## src/rtl/dmem_pkg.sv

```systemverilog
`default_nettype none
// ============================================================================
//  Module      : dmem_pkg
//  Description : Shared types and constants for the data-memory arbiter.
//  Revision    : 1.0
// ============================================================================
package dmem_pkg;

    localparam int   DEFAULT_LEN_W = 4;
    localparam int   WORD_BYTES    = 4;
    localparam logic REQ_CPU       = 1'b0;
    localparam logic REQ_AUX       = 1'b1;

    typedef enum logic [0:0] {
        IDLE  = 1'b0,
        BURST = 1'b1
    } state_t;

endpackage
`default_nettype wire

```

## src/rtl/dmem_arbiter_rr.sv

```systemverilog
`default_nettype none
// ============================================================================
//  Module      : rr_arbiter_2
//  Description : Combinational two-way round-robin pick; rr_ptr breaks ties.
//  Revision    : 1.0
// ============================================================================
module rr_arbiter_2
    import dmem_pkg::*;
(
    input  logic [1:0] req,
    input  logic       rr_ptr,
    output logic       winner,
    output logic       any_win
);

    always_comb begin
        any_win = |req;
        winner  = REQ_CPU;
        if (req == 2'b11) begin
            winner = rr_ptr;
        end else if (req[1]) begin
            winner = REQ_AUX;
        end
    end

endmodule
`default_nettype wire

```

## src/rtl/dmem_arbiter.sv

```systemverilog
`default_nettype none
// ============================================================================
//  Module      : dmem_arbiter
//  Description : Burst-granting round-robin arbiter sharing one data memory
//                between the CPU port (r0) and an auxiliary engine (r1).
//  Revision    : 1.0
// ============================================================================
module dmem_arbiter
    import dmem_pkg::*;
#(
    parameter int ADDR_W = 32,
    parameter int DATA_W = 32,
    parameter int LEN_W  = DEFAULT_LEN_W
) (
    input  logic              clk,
    input  logic              rst,
    input  logic              r0_req,
    input  logic              r0_we,
    input  logic [ADDR_W-1:0] r0_addr,
    input  logic [LEN_W-1:0]  r0_len,
    input  logic [DATA_W-1:0] r0_wdata,
    output logic              r0_gnt,
    output logic [DATA_W-1:0] r0_rdata,
    output logic              r0_rvalid,
    output logic              r0_done,
    input  logic              r1_req,
    input  logic              r1_we,
    input  logic [ADDR_W-1:0] r1_addr,
    input  logic [LEN_W-1:0]  r1_len,
    input  logic [DATA_W-1:0] r1_wdata,
    output logic              r1_gnt,
    output logic [DATA_W-1:0] r1_rdata,
    output logic              r1_rvalid,
    output logic              r1_done,
    output logic              mem_read,
    output logic              mem_write,
    output logic [ADDR_W-1:0] mem_addr,
    output logic [DATA_W-1:0] mem_wdata,
    input  logic [DATA_W-1:0] mem_rdata,
    output logic              busy
);

    localparam int          C_WB_SH     = $clog2(WORD_BYTES);
    localparam [ADDR_W-1:0] C_ALIGN_MSK = ~ADDR_W'(WORD_BYTES - 1);

    state_t              r_state;
    state_t              w_state_nxt;
    logic                r_rr_ptr;
    logic                r_owner;
    logic                r_we;
    logic [ADDR_W-1:0]   r_base;
    logic [LEN_W-1:0]    r_cnt;
    logic [LEN_W-1:0]    r_beat;
    logic [1:0]          r_done;
    logic [1:0]          r_rvalid;
    logic [DATA_W-1:0]   r_rdata0;
    logic [DATA_W-1:0]   r_rdata1;

    logic                w_winner;
    logic                w_any_win;
    logic                w_owner_req;
    logic                w_arb_en;
    logic                w_win;
    logic                w_issue;
    logic                w_last;
    logic                w_abort;
    logic [ADDR_W-1:0]   w_beat_addr;

    rr_arbiter_2 u_rr (
        .req     ({r1_req, r0_req}),
        .rr_ptr  (r_rr_ptr),
        .winner  (w_winner),
        .any_win (w_any_win)
    );

    assign w_owner_req = (r_owner == REQ_AUX) ? r1_req : r0_req;
    // The done cycle is held off from arbitration, leaving a bubble between bursts.
    assign w_arb_en    = (r_state == IDLE) && (r_done == 2'b00) && !rst;
    assign w_win       = w_arb_en && w_any_win;
    assign w_issue     = (r_state == BURST) && w_owner_req && !rst;
    assign w_last      = w_issue && (r_cnt == '0);
    assign w_abort     = (r_state == BURST) && !w_owner_req;
    assign w_beat_addr = r_base + (ADDR_W'(r_beat) << C_WB_SH);

    always_ff @(posedge clk) begin
        if (rst) begin
            r_state <= IDLE;
        end else begin
            r_state <= w_state_nxt;
        end
    end

    always_comb begin
        w_state_nxt = r_state;
        r0_gnt      = 1'b0;
        r1_gnt      = 1'b0;
        mem_read    = 1'b0;
        mem_write   = 1'b0;
        mem_addr    = '0;
        mem_wdata   = '0;
        busy        = 1'b0;
        case (r_state)
            IDLE: begin
                if (w_win) begin
                    w_state_nxt = BURST;
                end
            end
            BURST: begin
                busy = !rst;
                if (w_last || w_abort) begin
                    w_state_nxt = IDLE;
                end
                if (w_issue) begin
                    r0_gnt    = (r_owner == REQ_CPU);
                    r1_gnt    = (r_owner == REQ_AUX);
                    mem_read  = !r_we;
                    mem_write = r_we;
                    mem_addr  = w_beat_addr;
                    mem_wdata = (r_owner == REQ_AUX) ? r1_wdata : r0_wdata;
                end
            end
            default: w_state_nxt = IDLE;
        endcase
    end

    always_ff @(posedge clk) begin
        if (rst) begin
            r_rr_ptr <= REQ_CPU;
            r_owner  <= REQ_CPU;
            r_we     <= 1'b0;
            r_base   <= '0;
            r_cnt    <= '0;
            r_beat   <= '0;
            r_done   <= 2'b00;
            r_rvalid <= 2'b00;
            r_rdata0 <= '0;
            r_rdata1 <= '0;
        end else begin
            r_done[0]   <= w_last && (r_owner == REQ_CPU);
            r_done[1]   <= w_last && (r_owner == REQ_AUX);
            r_rvalid[0] <= w_issue && !r_we && (r_owner == REQ_CPU);
            r_rvalid[1] <= w_issue && !r_we && (r_owner == REQ_AUX);
            if (w_issue && !r_we) begin
                if (r_owner == REQ_AUX) begin
                    r_rdata1 <= mem_rdata;
                end else begin
                    r_rdata0 <= mem_rdata;
                end
            end
            if (w_win) begin
                r_owner <= w_winner;
                r_we    <= (w_winner == REQ_AUX) ? r1_we : r0_we;
                r_base  <= ((w_winner == REQ_AUX) ? r1_addr : r0_addr) & C_ALIGN_MSK;
                r_cnt   <= (w_winner == REQ_AUX) ? r1_len : r0_len;
                r_beat  <= '0;
            end
            if (w_issue) begin
                r_cnt  <= r_cnt - 1'b1;
                r_beat <= r_beat + 1'b1;
            end
            // Completed or abandoned, the burst hands priority to the other side.
            if (w_last || w_abort) begin
                r_rr_ptr <= ~r_owner;
            end
        end
    end

    assign r0_done   = r_done[0];
    assign r1_done   = r_done[1];
    assign r0_rvalid = r_rvalid[0];
    assign r1_rvalid = r_rvalid[1];
    assign r0_rdata  = r_rdata0;
    assign r1_rdata  = r_rdata1;

endmodule
`default_nettype wire

```

## config.mk

```make
export PLATFORM = ihp-sg13g2
export DESIGN_NAME = dmem_arbiter
export DESIGN_NICKNAME = d
export VERILOG_FILES = /design/src/rtl/dmem_pkg.sv /design/src/rtl/dmem_arbiter_rr.sv /design/src/rtl/dmem_arbiter.sv
export SDC_FILE = /design/constraint.sdc
export NUM_CORES = 1
export LEC_CHECK = 0
export BUFFER_PORTS_ARGS = -buffer_cell sg13g2_buf_2
export CORE_MARGIN = 35
export CORE_UTILIZATION = 40
export DETAILED_ROUTE_END_ITERATION = 7
export PLACE_DENSITY_LB_ADDON = 0.12
export SLEW_MARGIN = 30
export SYNTH_ARGS = -nofsm -noshare
export SYNTH_HDL_FRONTEND = slang
export SYNTH_SLANG_ARGS = --single-unit
```

## constraint.sdc

```tcl
create_clock -name clk -period 3.6 [get_ports clk]
set_clock_uncertainty 0.05 [all_clocks]
set_input_delay 0.18 -clock clk [delete_from_list [all_inputs] [get_ports clk]]
set_output_delay 0.18 -clock clk [all_outputs]
set_load 0.05 [all_outputs]
```

==> flow_metrics.tcl, run 1 <==
set metrics [dict create \
    status "finished with violations" \
    violations "fanout limit" \
    hold_viol 0 \
    core_sq_mm 0.02818 \
    taps 0 \
    period_minus_slack_ns 2.174 \
    grt_pass1_vias 6678 \
    clk_pin_slew_ns 0.03 \
    ys_seq_area_frac 0.4681 \
    root_buffer "buf_8" \
    netlist.top_cell.by_area "dfrbpq_1" \
    drtPass1Iterations 4 \
    worstPathMaxFanout 8 \
    cts_hold_buf 30 \
    start_kind "flip-flop" \
    fp.dieW_microns 239.7 \
    rsz0062_at_grt "false" \
    slew_violations 0 \
    setup-tns-final_ns 0 \
    mostFrequentLayoutCells "buf_2, nand2_1, dfrbpq_1, tiehi, a21oi_1" \
    grt_max_degree 17 \
    rr_worst_depth 6 \
    io_buffers 304 \
    rr_endpoint "r_base[29]$_SDFFE_PP0P_" \
    initial_core_util 0.4085 \
    mostFrequentLayoutCell "buf_2" \
    cts.repair.resized 0 \
    via_per_inst 5.210 \
    min-delay-start "mem_rdata[6]" \
    ys_warn_count 1 \
    cts_tree "done" \
    synth.area.top_cells "dfrbpq_1, nand2_1, a21oi_1, mux2_1, nor2_1" \
    dr_total_vias 6486 \
    nets 1419 \
    die_h_microns 239.7 \
    cap_violations 0 \
    reg2reg_from "r_rr_ptr$_SDFFE_PP0P_" \
    grt.overflow.total 0 \
    clk_latency_ns 0.30 \
    synth-seq-cells 110 \
    holdWs_ns 0.01565 \
    dpl_worst_slack_ns 1.633 \
    clkSinkCount 110 \
    cts_setup_buffers 0 \
    p_leak_nw 835.0 \
    fill_cells 1612 \
    synth_cells 779 \
    seqCellArea_sq_mm 0.005389 \
    syn_to_final_growth_pct 40.79 \
    wl_microns 36400 \
    drive_gt1_frac 0.2643 \
    required_ns 3.37 \
    setup_ws_ns 1.426 \
    synth_top_area_frac 0.4681 \
    n_antenna_cell 0 \
    drv_fanout 1 \
    drc 0 \
    synthesis.area_sq_mm 0.01151 \
    ys.flop_type "dfrbpq_1" \
    reg2reg_setup_slack_ns 1.84 \
    hold_depth 3 \
    irDropWorstVdd_mv 5.243 \
    tightest_slew_ns 0.5528 \
    min_path_type "primary input to flip-flop" \
    post-route-period-util 0.6039 \
    path_class "flip-flop to primary output" \
    final_util 0.5751 \
    routedWlPerCell_microns 29.24 \
    ys_types 36 \
    grt_pass1_wl_microns 51560 \
    cts_inserted_buffers 17 \
    setup_violations 0 \
    cellPowerDensity_mw_per_mm2 194.7 \
    gp_congestion 0.5567 \
    track_usage 0.08084 \
    io-pin-count 311 \
    multi_input_area_sq_mm 0.005218 \
    slew_headroom 0.7795 \
    dr.first_iter.drc_count 332 \
    dpl.hpwl_microns 30590 \
    htree_levels 4 \
    syn_avg_cell_area_sq_um 14.78 \
    rows 44 \
    crit_arrival_ns 1.94 \
    die-area_sq_mm 0.05743 \
    clockBufferDepth 2 \
    max_freq_mhz 460.0 \
    detail-route-antenna-nets 0 \
    grt_antenna_before_repair 0 \
    end_kind "primary output" \
    hold-path-endpoint "r0_rdata[6]$_SDFFE_PP0P_" \
]
-- worst max-delay path by stage --
stage / cells after the start / start / to / slack, ns
finish: 8 / r_beat[0]$_SDFFE_PP0P_ / mem_addr[27] / 1.43
global placement: 8 / r0_req / r_base[29]$_SDFFE_PP0P_ / 1.65
CTS: 8 / r_beat[0]$_SDFFE_PP0P_ / mem_addr[27] / 1.39
detailed placement: 8 / r0_req / r_base[29]$_SDFFE_PP0P_ / 1.63
floorplan: 7 / rst / mem_addr[16] / 1.99
global route: 8 / r_beat[0]$_SDFFE_PP0P_ / mem_addr[27] / 1.24
-- critical path: stages (launching register included) --
cell      delay [ns]
dfrbpq_1        0.26
a22oi_1         0.17
or4_1           0.24
a21o_1          0.20
buf_1           0.18
buf_1           0.17
or3_1           0.17
a21oi_1         0.09
buf_2           0.17
-- sequential cells by signal (all words and copies together) (netlist names) --
signal    count
r_owner       1
r_cnt         4
r_rvalid      2
r_base       30
r1_rdata     32
r0_rdata     32
r_state       1
r_done        2
r_beat        4
r_rr_ptr      1
r_we          1
-- metrics by stage --
stage	cell area, sq um	power [mW]	cells
floorplan	12310	1.993	889
finish	16210	3.155	1245
global route	16210	3.262	1245
CTS	16210	3.185	1245
detailed placement	14960	2.129	1196
global placement	14960	2.125	1196
-- cells in the mapped netlist (3+ instances only) --
master,count
nand2_1,146
dfrbpq_1,110
a21oi_1,92
nor2_1,84
inv_1,46
a22oi_1,36
mux2_1,36
nor3_1,36
buf_1,34
o21ai_1,32
buf_2,26
or3_1,12
nand4_1,11
nand3_1,10
xnor2_1,10
nand3b_1,8
and2_1,7
nand2b_1,7
buf_4,5
and3_1,4
buf_8,3
nor2b_1,3
-- power by group --
part / internal [mW] / switching, mW
clock network: 0.667 / 0.351
logic: 0.161 / 0.210
registers: 1.73 / 0.0367
-- layer usage --
metal / share of wire / routed length (microns) / track usage / vias up
Metal5: 0 / 0 / 0 / -
Metal4: 0.015 / 564 / 0 / 0
Metal3: 0.40 / 14690 / 0.1197 / 84
Metal2: 0.58 / 21140 / 0.2130 / 2888
Metal1: - / - / - / 3514
-- area by class of cell --
type / instances / share of cell area
Multi-Input combinational cell: 551 / 0.3220
Clock buffer: 17 / 0.04623
Sequential cell: 110 / 0.3325
Tie cell: 112 / 0.05015
Inverter: 48 / 0.01634
Timing Repair Buffer: 405 / 0.2322
Clock inverter: 2 / 0.0006717
-- kinds of logic (layout without fill, tap and decap cells) --
| family | Yosys count | after routing | synth area share |
|---|---|---|---|
| simple gates | 338 | 338 | 0.2437 |
| compound gates | 166 | 166 | 0.1389 |
| buf+inv | 116 | 472 | 0.07739 |
| flops | 110 | 110 | 0.4681 |
| mux | 36 | 36 | 0.05674 |
| xor+xnor | 11 | 11 | 0.01387 |
| other cells | 2 | 112 | 0.001261 |
(Power assumes the default switching activity.)
==> inputs of run 2 (changes only) <==
Settings changed: ABC_AREA set to 1.
Clock period 3.6 ns to 2.1 ns, I/O delays scaled along.
==> run 2 against run 1 <==
Worst hold slack better by 0.0049 ns. Die area fell by 4.1%. Highest routed layer unchanged. The run ends with fanout limit, setup timing unresolved. Synthesized cell count down 0.13%. Wire length about the same. Power rose by 78%. Via count up 4.6%. Flip-flop and latch count is the same. Sequential power grew 73%. First-iteration DRC count is 3.9% lower.
==> flow_metrics.tcl, run 2 <==
set metrics [dict create \
    die-area_sq_mm 0.05507 \
    cap_violations 0 \
    detail-route-antenna-nets 0 \
    fill_cells 1383 \
    grt_pass1_wl_microns 51960 \
    routedWlPerCell_microns 27.04 \
    ys.flop_type "dfrbpq_1" \
    netlist.top_cell.by_area "dfrbpq_1" \
    synthesis.area_sq_mm 0.01085 \
    mostFrequentLayoutCell "buf_2" \
    cpMostUsedCell "nand3_1" \
    wl_microns 36400 \
    ys_seq_area_frac 0.4968 \
    placed_area_sq_mm 0.01496 \
    cellPowerDensity_mw_per_mm2 326.9 \
    grt_pass1_vias 6969 \
    io_buffers 304 \
    path_class "flip-flop to primary output" \
    rsz0062_at_grt "true" \
    n_antenna_cell 0 \
    critPathMaxStageDelay_ns 0.19 \
    mostFrequentLayoutCells "buf_2, o21ai_1, buf_1" \
    end_kind "primary output" \
    crit_chain "nand2_2 -> o21ai_1 -> nand2_2 -> nand3_1 -> nand4_1 -> nor3_2 -> nand3_1 -> nor3_2 -> buf_1 -> nand3_1 -> nor3_2 -> nand3_1 -> nor3_2 -> nand3_1 -> buf_2 -> nor2_2 -> buf_2 -> o21ai_1 -> nor2_2 -> buf_8" \
    fp.dieW_microns 234.7 \
    crit_path_top_delay_cell "dfrbpq_2" \
    drc 0 \
    slew_headroom 0.8245 \
    fin_cells 1346 \
    slew_violations 0 \
    grt.overflow.total 0 \
    track_usage 0.08526 \
    synth_common_cells "o21ai_1, dfrbpq_1, a21oi_1" \
    gp_congestion 0.5987 \
    p_leak_nw 672.3 \
    hold_viol 0 \
    yosysMostFrequentCell "o21ai_1" \
    violations "fanout limit, setup timing" \
    period_minus_slack_ns 2.868 \
    ys_warn_count 1 \
    syn_to_final_growth_pct 58.23 \
    initial_core_util 0.4162 \
    max_freq_mhz 348.7 \
    synth_cells 778 \
    dpl.hpwl_microns 30290 \
    irDropWorstVdd_mv 5.703 \
    place_inst 1249 \
    fin_area_sq_mm 0.01716 \
    required_ns 1.95 \
    rows 42 \
    clk_latency_ns 0.30 \
    crit_arrival_ns 2.71 \
    holdWs_ns 0.02052 \
    clk_pin_slew_ns 0.03 \
    clockBufferDepth 2 \
    drtPass1Iterations 4 \
    drive_gt1_frac 0.3009 \
    grt_max_degree 17 \
    setup_violations 19 \
    grt_antenna_before_repair 0 \
    clkSinkCount 110 \
    nets 1508 \
    htree_levels 4 \
    post-route-period-util 1.366 \
    min_path_type "primary input to flip-flop" \
    tightest_slew_ns 0.4401 \
    worstPathMaxFanout 3 \
    status "finished with violations" \
    seqCellArea_sq_mm 0.005394 \
    ys_types 26 \
    multi_input_area_sq_mm 0.004710 \
    dr_total_vias 6785 \
    io-pin-count 311 \
    setup_ws_ns -0.7679 \
    synth-seq-cells 110 \
    via_per_inst 5.041 \
    drv_fanout 1 \
    die_h_microns 234.7 \
    cts_tree "done" \
    cts_inserted_buffers 17 \
    taps 0 \
    synth_top_area_frac 0.4968 \
    synth.area.top_cells "dfrbpq_1, o21ai_1, a21oi_1, nand2_1, nand2b_1" \
    root_buffer "buf_8" \
    dr.first_iter.drc_count 319 \
    core_sq_mm 0.02606 \
    start_kind "flip-flop" \
    syn_avg_cell_area_sq_um 13.94 \
]
-- run 2: power breakdown --
group          total (mW)  internal (mW)  switching (mW)
Clock                1.82           1.21           0.610
Combinational       0.755          0.309           0.447
Sequential           3.04           2.98          0.0514
Total                5.61           4.50            1.11
-- run 2: path summary, 6_finish.rpt --
| path | startpoint | to | slack (ns) | depth (start not counted) |
|---|---|---|---|---|
| max | r_base[2]$_SDFFE_PP0P_ | mem_addr[27] | -0.77 | 20 |
| min | r0_addr[22] | r_base[22]$_SDFFE_PP0P_ | 0.02 | 4 |
| max reg2reg | r_owner$_SDFFE_PP0P_ | r0_rdata[26]$_SDFFE_PP0P_ | 0.48 | 10 |
| min reg2reg | r_base[13]$_SDFFE_PP0P_ | r_base[13]$_SDFFE_PP0P_ | 0.27 | 2 |
-- run 2: through the flow --
step | TNS, ns | util | power [mW] | setup slack [ns]
2_1_floorplan | -2.723 | - | 3.460 | -0.3830
3_3_place_gp | -2.345 | 0.5739 | 3.739 | -0.2784
3_5_place_dp | -3.053 | 0.5739 | 3.747 | -0.3476
4_1_cts | -9.759 | 0.6524 | 5.632 | -0.6202
5_1_grt | -13.98 | 0.6585 | 5.799 | -1.031
6_report | -9.306 | 0.6585 | 5.610 | -0.7679
-- run 2: logic make-up after synthesis --
kind of cell,share of synthesized area
compound gates,0.1910
flops,0.4968
xor+xnor,0.002676
other cells,0.001338
mux,0.001673
simple gates,0.2220
buf+inv,0.08448
-- run 2: final cells by class --
cell class | count | area share
repair buffers | 479 | 0.2823
clock buffers | 29 | 0.04874
clock inverters | 2 | 0.0006343
tie cells | 112 | 0.04736
multi-input cells | 515 | 0.2744
inverters | 99 | 0.03224
flip-flops and latches | 110 | 0.3143
-- run 2: routing by layer --
| layer | wire length [microns] | share of wire | global-route usage |
|---|---|---|---|
| Metal3 | 15960 | 0.44 | 0.1357 |
| Metal2 | 19460 | 0.53 | 0.2108 |
| Metal4 | 985 | 0.027 | 0.002178 |
| Metal5 | 0 | 0 | 0 |
-- run 2: what timing repair did --
item | in CTS | in global routing
setup endpoints to repair | 16 | 27
setup buffers | 31 | 14
hold buffers | 39 | 5
endpoints found under the hold margin | 69 | 4
pin swaps | 7 | 13
resized for setup | 60 | 33
-- run 2: worst max-delay path: cells and delay by family, from the launching register on --
kind | cells | cell delay (ns)
simple gates | 14 | 1.56
buf+inv | 4 | 0.42
flops | 1 | 0.19
compound gates | 2 | 0.22
==> inputs of run 3 (changes only) <==
Settings changed: SKIP_LAST_GASP set to 1.
==> run 3 against run 2 <==
The run still ends with fanout limit, setup timing unresolved. Highest routed layer unchanged. Largest power group unchanged. Non-clock buffer count decreased by 13. Design area down 1.3%. Die area unchanged. Core utilization shrank 0.86 points. Register-to-register slack about the same. Global-route usage about the same.
==> flow_metrics.tcl, run 3 (synthesis results as in run 2) <==
set metrics [dict create \
    finalPower_mw 5.606 \
    setup_ws_ns -0.8135 \
    grt_pass1_vias 6940 \
    taps 0 \
    wl_metal3_microns 15890 \
    irDropWorstVdd_mv 5.704 \
    metal2Wirelength_microns 19410 \
    cts_inserted_buffers 17 \
    crit_arrival_ns 2.76 \
    fill_cells 1405 \
    grt_antenna_before_repair 0 \
    nets 1495 \
    violations "fanout limit, setup timing" \
    drv_fanout 1 \
    dr_total_vias 6695 \
    cellPowerDensity_mw_per_mm2 331.0 \
    start_kind "flip-flop" \
    rsz0062_at_grt "true" \
    clkSinkCount 110 \
    routedWlPerCell_microns 27.20 \
    drc 0 \
    end_kind "primary output" \
    die-area_sq_mm 0.05507 \
    die_h_microns 234.7 \
    slew_headroom 0.8256 \
    p_leak_nw 678.7 \
    grt_max_degree 17 \
    switching_share 0.1975 \
    netSwitchingPower_mw 1.107 \
    cpMostUsedCell "nand3_1" \
    slew_violations 0 \
    io_buffers 304 \
    setup-tns-final_ns -8.604 \
    dpl_worst_slack_ns -0.3476 \
    status "finished with violations" \
    post-route-period-util 1.387 \
    dpl.hpwl_microns 30290 \
    period_minus_slack_ns 2.914 \
    pwr-share-seq 0.541 \
    syn_to_final_growth_pct 56.17 \
    grt_pass1_wl_microns 51830 \
    n_antenna_cell 0 \
    required_ns 1.95 \
    dr.first_iter.drc_count 318 \
    mostFrequentLayoutCells "buf_2, o21ai_1, buf_1" \
    max_freq_mhz 343.2 \
    wl_metal4_microns 953 \
    root_buffer "buf_8" \
    rows 42 \
    clk_latency_ns 0.30 \
    clockBufferDepth 2 \
    wl_microns 36250 \
    gp_congestion 0.5987 \
    fp.dieW_microns 234.7 \
    drtPass1Iterations 4 \
    p_clk_frac 0.324 \
    setup_violations 17 \
    cts_tree "done" \
    crit_path_top_delay_cell "dfrbpq_2" \
    htree_levels 4 \
    min_path_type "primary input to flip-flop" \
    p_int_mw 4.498 \
    mostFrequentLayoutCell "buf_2" \
    tightest_slew_ns 0.4374 \
    clk_pin_slew_ns 0.03 \
    reg2reg_setup_slack_ns 0.48 \
    cpLargestDelayFamily "simple AND/OR/NAND/NOR gates" \
    grt.overflow.total 0 \
    comb_power_share 0.134 \
    hold_viol 0 \
    core_sq_mm 0.02606 \
    path_buf_inv 3 \
    path_class "flip-flop to primary output" \
    worstPathMaxFanout 3 \
    drive_gt1_frac 0.2903 \
    track_usage 0.08510 \
    crit_chain "nand2_2 -> o21ai_1 -> nand2_2 -> nand3_1 -> nand4_1 -> nor3_2 -> nand3_1 -> nor3_2 -> nand3_1 -> nor3_2 -> nand3_1 -> nor3_2 -> nand3_1 -> buf_2 -> nor2_2 -> buf_1 -> o21ai_1 -> nor2_2 -> buf_8" \
    critPathMaxStageDelay_ns 0.19 \
    cap_violations 0 \
    detail-route-antenna-nets 0 \
    initial_core_util 0.4162 \
    via_per_inst 5.023 \
    io-pin-count 311 \
]
-- run 3: final timing paths --
| kind | start | to | cells after the start |
|---|---|---|---|
| min reg2reg | r_base[13]$_SDFFE_PP0P_ | r_base[13]$_SDFFE_PP0P_ | 2 |
| max reg2reg | r_owner$_SDFFE_PP0P_ | r0_rdata[26]$_SDFFE_PP0P_ | 10 |
| min | r0_addr[22] | r_base[22]$_SDFFE_PP0P_ | 4 |
| max | r_base[2]$_SDFFE_PP0P_ | mem_addr[27] | 19 |
-- run 3: worst reg2reg max path, stage delays in order, from the launching register on --
cell and delay (ns):
dfrbpq_1 0.23, nand2_1 0.11, o21ai_1 0.08, nand2_1 0.10
nor2_2 0.07, inv_1 0.05, nor2_1 0.34, buf_8 0.19
buf_1 0.13, o21ai_1 0.08, a21oi_1 0.07
-- run 3: what timing repair did --
| item | in CTS | in global routing |
|---|---|---|
| setup buffers | 31 | 9 |
| endpoints found under the hold margin | 69 | 3 |
| endpoints found under the setup margin | 16 | 27 |
| resized for setup | 34 | 29 |
| pin swaps | 5 | 22 |
| hold buffers | 39 | 4 |
-- run 3: metal layers --
| layer | global-route usage | share of wire |
|---|---|---|
| Metal3 | 0.1352 | 0.44 |
| Metal2 | 0.2097 | 0.54 |
| Metal4 | 0.003189 | 0.026 |
| Metal5 | 0 | 0 |
-- run 3: stage by stage --
stage	instance area (sq um)	cells	utilization	hold slack, ns
floorplan	11730	888	-	0.1669
global placement	14960	1249	0.5739	0.2372
detailed placement	14960	1249	0.5739	0.2415
CTS	16860	1350	0.6470	0.00003836
global route	16940	1333	0.6500	0.002760
finish	16940	1333	0.6500	0.01954
-- run 3: area by class of cell --
type	instances	area, sq um	share of cell area
Sequential cell	110	5394	0.3184
Clock inverter	2	10.89	0.0006427
Tie cell	112	812.9	0.04799
Multi-Input combinational cell	515	4696	0.2772
Timing Repair Buffer	466	4647	0.2743
Inverter	99	542.5	0.03203
Clock buffer	29	836.4	0.04938
-- run 3: power groups by stage --
stage          logic [mW]  clock network [mW]  registers [mW]
6_report            0.753                1.82            3.04
5_1_grt             0.824                1.93            3.04
4_1_cts             0.741                1.85            3.03
3_5_place_dp        0.687                   0            3.06
3_3_place_gp        0.682                   0            3.06
2_1_floorplan       0.338                   0            3.12
